$ cat src/rtl/pc_unit.sv
// Fetch program counter: sequential / redirect / call-return next-PC with circular RAS.
// Latency: pc_out follows a request on the next rising edge; pc_plus_inc and RAS flags are combinational.
// Backpressure: stall freezes every register; optional target alignment check under PC_ALIGN_CHECK_EN.
module pc_unit #(
  parameter int                    DATA_WIDTH   = 32,
  parameter logic [DATA_WIDTH-1:0] RESET_VECTOR = '0,
  parameter int                    PC_INC       = 4,
  parameter int                    RAS_DEPTH    = 4
) (
  input  logic                  clk,
  input  logic                  arst_n,
  input  logic                  stall,
  input  logic                  redirect_valid,
  input  logic [DATA_WIDTH-1:0] redirect_target,
  input  logic                  call,
  input  logic                  ret,
  output logic [DATA_WIDTH-1:0] pc_out,
  output logic [DATA_WIDTH-1:0] pc_plus_inc,
  output logic                  ras_empty,
  output logic                  ras_full,
  output logic                  ras_underflow,
  output logic                  misaligned
);

  localparam int PTR_W = (RAS_DEPTH > 1) ? $clog2(RAS_DEPTH) : 1;
  localparam int CNT_W = PTR_W + 1;

  logic [DATA_WIDTH-1:0] pc_q, pc_d;
  logic [DATA_WIDTH-1:0] ras_q [RAS_DEPTH];
  logic [PTR_W-1:0]      top_q, top_d;
  logic [CNT_W-1:0]      cnt_q, cnt_d;
  logic                  uf_q, uf_d;
  logic                  mis_q, mis_d;
  logic                  ras_we;
  logic [PTR_W-1:0]      ras_waddr;
  logic                  align_bad;

`ifdef PC_ALIGN_CHECK_EN
  assign align_bad = |(redirect_target & DATA_WIDTH'(PC_INC - 1));
`else
  assign align_bad = 1'b0;
`endif

  assign pc_out        = pc_q;
  assign pc_plus_inc   = pc_q + DATA_WIDTH'(PC_INC);
  assign ras_empty     = (cnt_q == '0);
  assign ras_full      = (cnt_q == CNT_W'(RAS_DEPTH));
  assign ras_underflow = uf_q;
  assign misaligned    = mis_q;

  always_comb begin
    pc_d      = pc_q;
    top_d     = top_q;
    cnt_d     = cnt_q;
    uf_d      = uf_q;
    mis_d     = 1'b0;
    ras_we    = 1'b0;
    ras_waddr = top_q;
    if (!stall) begin
      if (ret && !ras_empty) begin
        pc_d = ras_q[top_q];
        // call+ret swaps the top entry in place, so depth is unchanged
        if (call) begin
          ras_we = 1'b1;
        end else begin
          top_d = top_q - PTR_W'(1);
          cnt_d = cnt_q - CNT_W'(1);
        end
      end else begin
        if (ret) uf_d = 1'b1;
        if (redirect_valid && !align_bad) begin
          pc_d = redirect_target;
          if (call) begin
            // a full stack overwrites its oldest entry as the pointer wraps
            ras_we    = 1'b1;
            ras_waddr = top_q + PTR_W'(1);
            top_d     = top_q + PTR_W'(1);
            if (!ras_full) cnt_d = cnt_q + CNT_W'(1);
          end
        end else begin
          pc_d  = pc_plus_inc;
          mis_d = redirect_valid & align_bad;
        end
      end
    end
  end

  always_ff @(posedge clk or negedge arst_n) begin
    if (!arst_n) begin
      pc_q  <= RESET_VECTOR;
      top_q <= '0;
      cnt_q <= '0;
      uf_q  <= 1'b0;
      mis_q <= 1'b0;
    end else begin
      pc_q  <= pc_d;
      top_q <= top_d;
      cnt_q <= cnt_d;
      uf_q  <= uf_d;
      mis_q <= mis_d;
    end
  end

  always_ff @(posedge clk or negedge arst_n) begin
    if (!arst_n) begin
      for (int i = 0; i < RAS_DEPTH; i++) ras_q[i] <= '0;
    end else if (ras_we) begin
      ras_q[ras_waddr] <= pc_plus_inc;
    end
  end

endmodule

$ cat config.mk
export PLATFORM = ihp-sg13g2
export DESIGN_NAME = pc_unit
export DESIGN_NICKNAME = d
export VERILOG_FILES = /design/src/rtl/pc_unit.sv
export SDC_FILE = /design/constraint.sdc
export NUM_CORES = 1
export LEC_CHECK = 0
export ABC_AREA = 0
export BUFFER_PORTS_ARGS = -buffer_cell sg13g2_buf_2
export CELL_PAD_IN_SITES_DETAIL_PLACEMENT = 1
export CELL_PAD_IN_SITES_GLOBAL_PLACEMENT = 1
export CORE_MARGIN = 30
export CORE_UTILIZATION = 40
export DETAILED_ROUTE_END_ITERATION = 10
export GPL_ROUTABILITY_DRIVEN = 0
export PLACE_DENSITY = 0.72
export SETUP_SLACK_MARGIN = 0.5
export SLEW_MARGIN = 15
export SYNTH_ARGS = -nofsm -noshare
export SYNTH_HDL_FRONTEND = slang
export SYNTH_SLANG_ARGS = --single-unit
$ cat constraint.sdc
create_clock -name clk -period 2.4 [get_ports clk]
set_input_delay 0.36 -clock clk [delete_from_list [all_inputs] [get_ports clk]]
set_output_delay 0.36 -clock clk [all_outputs]
set_load 0.005 [all_outputs]
==> results_dict.tcl, run 1 <==
set metrics [dict create \
    floorplan.core_area_sq_um 39200 \
    final_max_slew_viol_count 0 \
    ys_ff_latch 166 \
    holdCritPathClass "in -> async" \
    synthesis_to_layout_area_growth_pct 26.4 \
    cts-root-buf "buf_8" \
    cts-htree-levels 5 \
    highest_attainable_clock_frequency_ghz 0.449 \
    vias 7568 \
    synth_top_area_cell "dfrbpq_1" \
    path_max_fanout 4 \
    total_leakage_power_nw 1230 \
    fp.dieW_um 260 \
    ios 106 \
    fanout_violations 1 \
    grt_max_degree 17 \
    n_antenna_cell 0 \
    io_buffers 104 \
    dr.pass1.iters 5 \
    setup_viol_count_final 0 \
    internal-power_mw 9.47 \
    ys_seq_area_share_pct 51.0 \
    power.total_mw 12.7 \
    timing.reg2reg.setup_slack_ns 0.17 \
    number_of_clock_buffers_inserted_by_tritoncts 49 \
    drc 0 \
    final_min_period_over_clock_period_pct 92.7 \
    synth_area_per_cell_sq_um 21.4 \
    antenna_left 0 \
    yosys.area.top_type_share_pct 51.0 \
    min_period_ns 2.23 \
    cap_violations 0 \
    finClkSkew_ns 0.00955 \
    viasPerCell 6.88 \
    layout-drive-gt1-share_pct 24.0 \
    cp.required_ns 2.64 \
    yosys.cell_types.count 35 \
    design.final.nets 1134 \
    reported_net_switching_power_mw 3.20 \
    initial_core_utilization_pct 40.7 \
    comb_power_share_pct 29.1 \
    ys_dominant_reg_cell "dfrbpq_1" \
    setup_repair_after_global_routing_missed_its_margin "yes" \
    dp_hpwl_mm 29.3 \
    fin_setup_tns_ns 0 \
    clock_tree.buffer_depth 3 \
    grtUsageTotal_pct 7.82 \
    tap_cells 0 \
    seqPwrFrac_pct 47.7 \
    worstSetupEndpointType "flip-flop" \
    critical_path_arrival_ns 2.47 \
    post_synth_net_total 781 \
    ys_top_cells_by_area "dfrbpq_1 (51%), mux2_1 (15%), mux4_1 (7.7%)" \
    first_global_vias 7748 \
    grt_pass1_wl_mm 60.4 \
    failing_checks "max-fanout violations" \
    critPathKind "reg -> reg" \
    post_synth_instance_area_sq_um 15900 \
    clock-sinks 166 \
    postSynthCellCount 743 \
    status "finished, violations left" \
    cellPowerDensity_nw_per_um2 629 \
    grt_overflow 0 \
    wire_per_inst_um 39.4 \
    timing_hold_violations_final 0 \
    max_slew_margin_pct 78.9 \
    clkLatencyLatePin_ns 0.38 \
    synth-warning-count 1 \
    drtIter0Drc 489 \
    clkPwrFrac_pct 23.2 \
    switching_share_pct 25.2 \
    tritoncts "built" \
    rows 52 \
    wirelength_mm 43.3 \
    highest_ir_drop_seen_on_vdd_mv 12.7 \
    cts.clk_slew.worst_paths_ns 0.03 \
    worst_pin_slew_ns 0.529 \
    initial_antenna_violation_count 0 \
    die_area_sq_um 67400 \
    die-height_um 260 \
    crit_path_start_kind "flip-flop" \
]
[cell usage after synthesis, types with 9 or more instances]
master / number
a21oi_1: 29
nand2b_1: 9
mux4_1: 32
o21ai_1: 39
inv_1: 13
nand3_1: 29
buf_1: 36
nand4_1: 17
buf_4: 12
nor2_1: 11
nand2_1: 50
and2_1: 10
a21o_1: 16
xor2_1: 9
mux2_1: 135
nor3_1: 13
dfrbpq_1: 166
a22oi_1: 18
xnor2_1: 22
buf_2: 21
[placed cells by master, fill, tap and decap left out, types with 5 or more instances in the layout]
| cell | Yosys | layout |
|---|---|---|
| o21ai_1 | 39 | 39 |
| nand3_1 | 29 | 29 |
| buf_16 | 0 | 16 |
| buf_1 | 36 | 213 |
| nor4_2 | 2 | 7 |
| xnor2_1 | 22 | 22 |
| nor3_2 | 2 | 8 |
| dfrbpq_2 | 0 | 21 |
| and2_1 | 10 | 8 |
| mux2_1 | 135 | 135 |
| inv_1 | 13 | 19 |
| xor2_1 | 9 | 9 |
| a21o_1 | 16 | 16 |
| nand4_1 | 17 | 17 |
| nor2b_1 | 8 | 8 |
| nand2_1 | 50 | 46 |
| mux4_1 | 32 | 32 |
| buf_8 | 7 | 47 |
| or4_1 | 5 | 5 |
| nand2b_1 | 9 | 8 |
| nor2_1 | 11 | 10 |
| buf_4 | 12 | 9 |
| dfrbpq_1 | 166 | 145 |
| a221oi_1 | 6 | 6 |
| a22oi_1 | 18 | 18 |
| nor3_1 | 13 | 7 |
| a21oi_1 | 29 | 29 |
| buf_2 | 21 | 142 |
[cells by family after synthesis]
logic type	synth area share, %
AO/OA/AOI/OAI	6.92
XOR/XNOR	2.82
buffers and inverters	5.48
flip-flops	51.0
multiplexers	23.0
other	0.0455
AND/OR/NAND/NOR	10.7
[sequential cells by signal (all words and copies together) (netlist names)]
register	flops
cnt_q	3
pc_out	32
ras_q	128
ras_underflow	1
top_q	2
[per-layer routing]
layer / GRT usage [%] / routed length (um)
Metal3: 12.6 / 18800
Metal4: 0.138 / 1580
Metal5: 0 / 12
Metal2: 19.3 / 23000
[path summary, 6_finish.rpt]
check / from / end / cells past startpoint
min in group clk: redirect_target[0] / pc_out[0]$_DFFE_PN0P_ / 3
max: pc_out[3]$_DFFE_PN0N_ / pc_out[18]$_DFFE_PN0N_ / 20
max reg2reg: pc_out[3]$_DFFE_PN0N_ / pc_out[18]$_DFFE_PN0N_ / 20
min: arst_n / ras_q[81]$_DFFE_PN0P_ / 1
min reg2reg: ras_underflow$_DFFE_PN0P_ / ras_underflow$_DFFE_PN0P_ / 1
max in group asynchronous: arst_n / cnt_q[2]$_DFFE_PN0P_ / 5
[cell type report]
| type | instances | area, sq um |
|---|---|---|
| Fill cell | 2461 | 19000 |
| Sequential cell | 166 | 8170 |
| Multi-Input combinational cell | 486 | 7050 |
| Timing Repair Buffer | 378 | 3290 |
| Clock buffer | 49 | 1500 |
| Inverter | 14 | 81.6 |
| Clock inverter | 6 | 32.7 |
| Tie cell | 1 | 7.26 |
[power by group through the flow]
| stage | sequential (mW) | combinational [mW] | clock (mW) |
|---|---|---|---|
| floorplan | 5.77 | 2.37 | 0 |
| detailed placement | 6.08 | 3.19 | 0 |
| finish | 6.05 | 3.69 | 2.93 |
| global placement | 6.04 | 3.15 | 0 |
| CTS | 6.02 | 3.51 | 2.93 |
| global route | 6.14 | 4.00 | 3.06 |
[worst max-delay path: stages, from the launching register on]
cell and delay [ns]:
dfrbpq_2 0.20, nand4_1 0.13, buf_4 0.12, nor3_2 0.16, buf_1 0.11, buf_2 0.09
buf_8 0.08, buf_1 0.06, buf_1 0.07, buf_1 0.07, buf_1 0.07, buf_1 0.07
buf_1 0.07, buf_1 0.07, buf_1 0.07, buf_1 0.07, buf_1 0.08, buf_1 0.12
and3_1 0.15, a221oi_1 0.10, o21ai_1 0.13
[per-stage QoR]
step	hold slack, ns	worst slack (ns)	area [sq um]	util, %	instances
2_1_floorplan	0.273	0.896	15900	-	743
3_3_place_gp	0.275	0.383	16900	43.2	882
3_5_place_dp	0.279	0.313	16900	43.2	882
6_report	0.215	0.175	20100	51.4	1100
5_1_grt	0.181	0.0627	20100	51.4	1100
4_1_cts	0.198	0.442	19500	49.7	1045
[repair_timing]
| item | 4_1_cts | 5_1_grt |
|---|---|---|
| setup endpoints to repair | 32 | 38 |
| setup buffers | 108 | 55 |
| pin swaps | 36 | 39 |
| resized for setup | 40 | 46 |
| hold buffers | 0 | 0 |
Power figures use the tool's default switching activity.
==> run 2, diff against run 1 <==
CTS_BUF_LIST = sg13g2_buf_8   (was not set)
==> run 2 against run 1 <==
The flow still finishes with violations (max-fanout violations); core utilization decreased by 2.3 points; critical endpoint is now pc_plus_inc[26]; wire length decreased by 6.3%; cell count decreased by 4.4%; flip-flop and latch count unchanged; via count decreased by 5.6%; clock power decreased by 20%; combinational power decreased by 4%; die area unchanged; sequential share of layout area increased by 1.9 points; clock skew increased by 0.0026 ns.
==> results_dict.tcl, run 2 (same netlist as run 1, synthesis figures left out) <==
set metrics [dict create \
    status "finished, violations left" \
    failing_checks "max-fanout violations" \
    timing.reg2reg.worst_path_depth 15 \
    design.final.nets 1086 \
    place.detailed.instances 882 \
    worstPathCellList "buf_1 -> and4_2 -> nand4_1 -> buf_2 -> buf_2 -> nor4_2 -> xnor2_1 -> buf_2" \
    number_of_clock_buffers_inserted_by_tritoncts 49 \
    tap_cells 0 \
    viasPerCell 6.79 \
    n_antenna_cell 0 \
    final_design_area_no_fill_sq_um 19200 \
    fin_setup_tns_ns 0 \
    grt_max_degree 17 \
    critical_register_to_register_path_startpoint "pc_out[2]$_DFFE_PN0N_" \
    max_flop_register "ras_q" \
    final_ws_setup_ns 0.431 \
    hold_buffers 0 \
    dr.pass1.iters 4 \
    highest_ir_drop_seen_on_vdd_mv 7.97 \
    cp.required_ns 2.04 \
    detailed_place.area_sq_um 16900 \
    drc 0 \
    rows 52 \
    layoutNonFillerInstCount 1052 \
    cts.clk_slew.worst_paths_ns 0.03 \
    reg2reg_to "ras_q[24]$_DFFE_PN0P_" \
    path_max_fanout 5 \
    wirelength_mm 40.6 \
    initial_core_utilization_pct 40.7 \
    critical_path.slowest_cell "and4_2" \
    final_max_slew_viol_count 0 \
    timing_hold_violations_final 0 \
    tritoncts "built" \
    setup_viol_count_final 0 \
    cap_violations 0 \
    reported_net_switching_power_mw 3.03 \
    clkPwrFrac_pct 19.7 \
    comb_power_share_pct 29.7 \
    cts-root-buf "buf_8" \
    crit_path_start_kind "flip-flop" \
    cpMostUsedCell "buf_2" \
    vias 7146 \
    critical_path_arrival_ns 1.61 \
    setup_repair_after_global_routing_missed_its_margin "yes" \
    grt_pass1_wl_mm 57.8 \
    synthesis_to_layout_area_growth_pct 20.8 \
    cts-htree-levels 5 \
    timing.critical_path.to "pc_plus_inc[26]" \
    grt_overflow 0 \
    cpPeakStageDelay_ns 0.22 \
    worstSetupEndpointType "output port" \
    highest_attainable_clock_frequency_ghz 0.508 \
    worst_hold_slack_ns 0.284 \
    worstSetupPathDepth 8 \
    layout-drive-gt1-share_pct 22.1 \
    layout.cells.most_common "buf_1" \
    dp_hpwl_mm 29.3 \
    seqPwrFrac_pct 50.6 \
    ios 106 \
    layout_common_cells "buf_1 (193), dfrbpq_1 (147), mux2_1 (135)" \
    critical_path.n_buffers_inverters 4 \
    holdCritPathClass "reg -> reg" \
    min_period_ns 1.97 \
    drtIter0Drc 396 \
    first_global_vias 7443 \
    switching_share_pct 25.4 \
    floorplan.core_area_sq_um 39200 \
    critPathKind "reg -> out" \
    final_min_period_over_clock_period_pct 82.0 \
    cellPowerDensity_nw_per_um2 620 \
    grtUsageTotal_pct 7.49 \
    clock-sinks 166 \
    power.total_mw 11.9 \
    io_buffers 104 \
    clkLatencyLatePin_ns 0.31 \
    clock_tree.buffer_depth 3 \
    initial_antenna_violation_count 0 \
    total_leakage_power_nw 1280 \
    fillers 2497 \
    die_area_sq_um 67400 \
    finClkSkew_ns 0.0122 \
    largest_register_ff_count 128 \
    fanout_violations 1 \
    internal-power_mw 8.91 \
    detailedPlace.worstSlack_ns 0.313 \
    worst_pin_slew_ns 0.527 \
    wire_per_inst_um 38.6 \
    cpLargestDelayFamily "simple AND/OR/NAND/NOR gates" \
    layout.core_utilization_pct 49.1 \
    crit_start "pc_out[3]$_DFFE_PN0N_" \
    fp.dieW_um 260 \
    die-height_um 260 \
    max_slew_margin_pct 79.0 \
    antenna_left 0 \
    timing.reg2reg.setup_slack_ns 0.58 \
]
==> run 2: changes by cell type in the layout (fill, tap and decap cells not counted), moves of 2 or more <==
cell      delta
nand2_2      +2
dfrbpq_1     +2
buf_4        -4
buf_2       -16
dfrbpq_2     -2
buf_8        +8
buf_16      -16
buf_1       -20
nand2_1      -2
==> run 2: repair_timing <==
| item | 4_1_cts | 5_1_grt |
|---|---|---|
| resized for setup | 24 | 29 |
| pin swaps | 28 | 35 |
| endpoints found under the setup margin | 27 | 26 |
| setup buffers | 52 | 63 |
==> run 2: layout make-up <==
| cell class | count | area (sq um) | share of cell area, % |
|---|---|---|---|
| sequential | 166 | 8170 | 42.4 |
| multi-input combinational | 486 | 7040 | 36.6 |
| timing repair buffer | 330 | 2760 | 14.3 |
| clock buffer | 49 | 1160 | 6.01 |
| inverter | 14 | 81.6 | 0.424 |
| clock inverter | 6 | 32.7 | 0.170 |
| tie | 1 | 7.26 | 0.0377 |
==> run 2: worst reg2reg max path, stage delays in order (launching register included) <==
cell      delay (ns)
dfrbpq_2        0.20
nand4_1         0.13
buf_4           0.13
nor3_2          0.15
buf_2           0.13
buf_8           0.08
and2_2          0.11
xnor2_1         0.12
buf_1           0.10
buf_1           0.06
buf_1           0.07
buf_1           0.07
buf_1           0.06
buf_1           0.06
buf_1           0.11
mux2_1          0.12
==> run 2: power by group through the flow <==
stage / Combinational (mW) / Sequential [mW] / Clock [mW]
after floorplan: 2.37 / 5.77 / 0
after global placement: 3.15 / 6.04 / 0
after detailed placement: 3.19 / 6.08 / 0
after CTS: 3.37 / 6.03 / 2.36
after global routing: 3.86 / 6.14 / 2.48
final: 3.55 / 6.04 / 2.35
==> run 2: how the worst min path moves through the flow <==
stage                                    startpoint                        end  slack [ns]  cells after the start
after global routing                         arst_n      ras_q[81]$_DFFE_PN0P_        0.26                      1
after floorplan           ras_underflow$_DFFE_PN0P_  ras_underflow$_DFFE_PN0P_        0.27                      1
after CTS                                    arst_n      ras_q[49]$_DFFE_PN0P_        0.27                      1
final                     ras_underflow$_DFFE_PN0P_  ras_underflow$_DFFE_PN0P_        0.28                      1
after global placement    ras_underflow$_DFFE_PN0P_  ras_underflow$_DFFE_PN0P_        0.28                      1
after detailed placement  ras_underflow$_DFFE_PN0P_  ras_underflow$_DFFE_PN0P_        0.28                      1
==> run 2: layer usage <==
| layer | wire length [um] | vias up | track usage (%) |
|---|---|---|---|
| Metal1 | - | 3473 | - |
| Metal2 | 21400 | 3520 | 18.1 |
| Metal3 | 18100 | 153 | 12.3 |
| Metal4 | 1100 | 0 | 0.189 |
| Metal5 | 0 | - | 0 |
==> run 3, diff against run 2 <==
PLACE_DENSITY = 0.74   (was 0.72)
clock period = 1.7 ns   (was 2.4 ns; I/O delays follow)
==> run 3 against run 2 <==
The run ends with max-fanout violations, negative setup slack unresolved; register-to-register slack got worse by 0.88 ns; worst setup slack got worse by 0.74 ns; sequential share of layout area decreased by 4.8 points; critical path depth is 1 higher; wire length is 19% higher; clock skew is 0.0090 ns higher; worst hold slack got worse by 0.10 ns; combinational power up 85%; flip-flop and latch count did not move; critical endpoint is now pc_plus_inc[18].
==> results_dict.tcl, run 3 (same netlist as run 1, synthesis figures left out) <==
set metrics [dict create \
    die_area_sq_um 67400 \
    grtUsageTotal_pct 8.34 \
    dr.pass1.iters 4 \
    fillers 2381 \
    total_leakage_power_nw 1170 \
    dr_wl_metal4_mm 2.55 \
    critical_path_arrival_ns 1.76 \
    cellPowerDensity_nw_per_um2 847 \
    cts.clk_slew.worst_paths_ns 0.03 \
    fanout_violations 1 \
    wirelength_metal2_mm 25.9 \
    worstSetupEndpointType "output port" \
    worst_hold_slack_ns 0.182 \
    synthesis_to_layout_area_growth_pct 36.2 \
    multiInputGateArea_sq_um 7160 \
    clock_tree.buffer_depth 3 \
    first_global_vias 7930 \
    grt_overflow 0 \
    detailedPlace.worstSlack_ns 0.0331 \
    failing_checks "max-fanout violations, negative setup slack" \
    tritoncts "built" \
    ios 106 \
    initial_core_utilization_pct 40.7 \
    wirelength_mm 48.2 \
    n_antenna_cell 0 \
    layout-drive-gt1-share_pct 34.3 \
    critPathKind "reg -> out" \
    wire_per_inst_um 41.5 \
    drc 0 \
    timing.reg2reg.setup_slack_ns -0.30 \
    layoutNonFillerInstCount 1163 \
    metal3RoutedLength_mm 19.7 \
    fp.dieW_um 260 \
    cp.required_ns 1.44 \
    setup_repair_after_global_routing_missed_its_margin "yes" \
    cts-htree-levels 5 \
    grt_max_degree 17 \
    holdCritPathClass "in -> reg" \
    layout.cells.most_common "buf_2" \
    io_buffers 104 \
    clkLatencyLatePin_ns 0.32 \
    setup_viol_count_final 50 \
    viasPerCell 6.91 \
    design.final.nets 1194 \
    final_max_slew_viol_count 0 \
    cts-root-buf "buf_8" \
    highest_attainable_clock_frequency_ghz 0.497 \
    vias 8037 \
    path_max_fanout 6 \
    final_min_period_over_clock_period_pct 118 \
    layout_common_cells "buf_2 (194), buf_1 (156), dfrbpq_1 (153)" \
    max_slew_margin_pct 86.1 \
    initial_antenna_violation_count 0 \
    highest_ir_drop_seen_on_vdd_mv 9.40 \
    rows 52 \
    status "finished, violations left" \
    number_of_clock_buffers_inserted_by_tritoncts 49 \
    crit_path_start_kind "flip-flop" \
    power.total_mw 18.4 \
    seq_area_sq_um 8160 \
    cap_violations 0 \
    die-height_um 260 \
    grt_pass1_wl_mm 64.1 \
    antenna_left 0 \
    tap_cells 0 \
    min_period_ns 2.01 \
    drtIter0Drc 555 \
    largest_register_ff_count 128 \
    floorplan.core_area_sq_um 39200 \
    clock-sinks 166 \
    final_ws_setup_ns -0.312 \
    max_flop_register "ras_q" \
    dp_hpwl_mm 30.3 \
    timing_hold_violations_final 0 \
    worst_pin_slew_ns 0.349 \
    fin_setup_tns_ns -7.68 \
    finClkSkew_ns 0.0212 \
    place.detailed.instances 920 \
]
==> run 3: metal layers <==
layer / track usage, % / up-vias / part of all wire (%)
Metal1: - / 3705 / -
Metal2: 21.0 / 4006 / 54
Metal3: 13.0 / 324 / 41
Metal4: 0.264 / 2 / 5.3
Metal5: 0 / - / 0.062
==> run 3: final timing paths <==
path	depth (start not counted)	from	endpoint
max reg2reg	15	pc_out[3]$_DFFE_PN0N_	ras_q[18]$_DFFE_PN0P_
min reg2reg	1	ras_underflow$_DFFE_PN0P_	ras_underflow$_DFFE_PN0P_
max	9	pc_out[3]$_DFFE_PN0N_	pc_plus_inc[18]
min in group asynchronous	2	arst_n	ras_q[75]$_DFFE_PN0P_
max in group asynchronous	4	arst_n	ras_q[20]$_DFFE_PN0P_
min	3	redirect_target[0]	pc_out[0]$_DFFE_PN0P_
==> run 3: final cells by class <==
cell class                      count  area share [%]
Multi-Input combinational cell    486            33.0
Inverter                           14           0.435
Timing Repair Buffer              438            23.4
Tie cell                            1          0.0335
Clock inverter                      9           0.226
Clock buffer                       49            5.33
Sequential cell                   166            37.6
==> run 3: critical path: stages, from the launching register on <==
cell and delay [ns]:
dfrbpq_2 0.19, nand4_1 0.11, buf_2 0.13, buf_2 0.09, nor3_2 0.14, buf_8 0.14, buf_8 0.08, nand4_1 0.19
xnor2_1 0.24, buf_2 0.14
==> run 3: stage by stage <==
step	util, %	cell area (sq um)
floorplan	-	16300
global placement	44.5	17400
detailed placement	44.5	17400
CTS	52.2	20500
global route	55.4	21700
finish	55.4	21700
==> run 3: report_power, final <==
part	switching (mW)	internal [mW]
clock network	1.25	2.13
registers	0.754	7.68
logic	2.84	3.73
total	4.84	13.5
==> run 3: repair_timing <==
action	CTS	global route
hold buffers	0	0
setup endpoints to repair	194	196
resized for setup	155	117
setup buffers	132	53
pin swaps	65	53
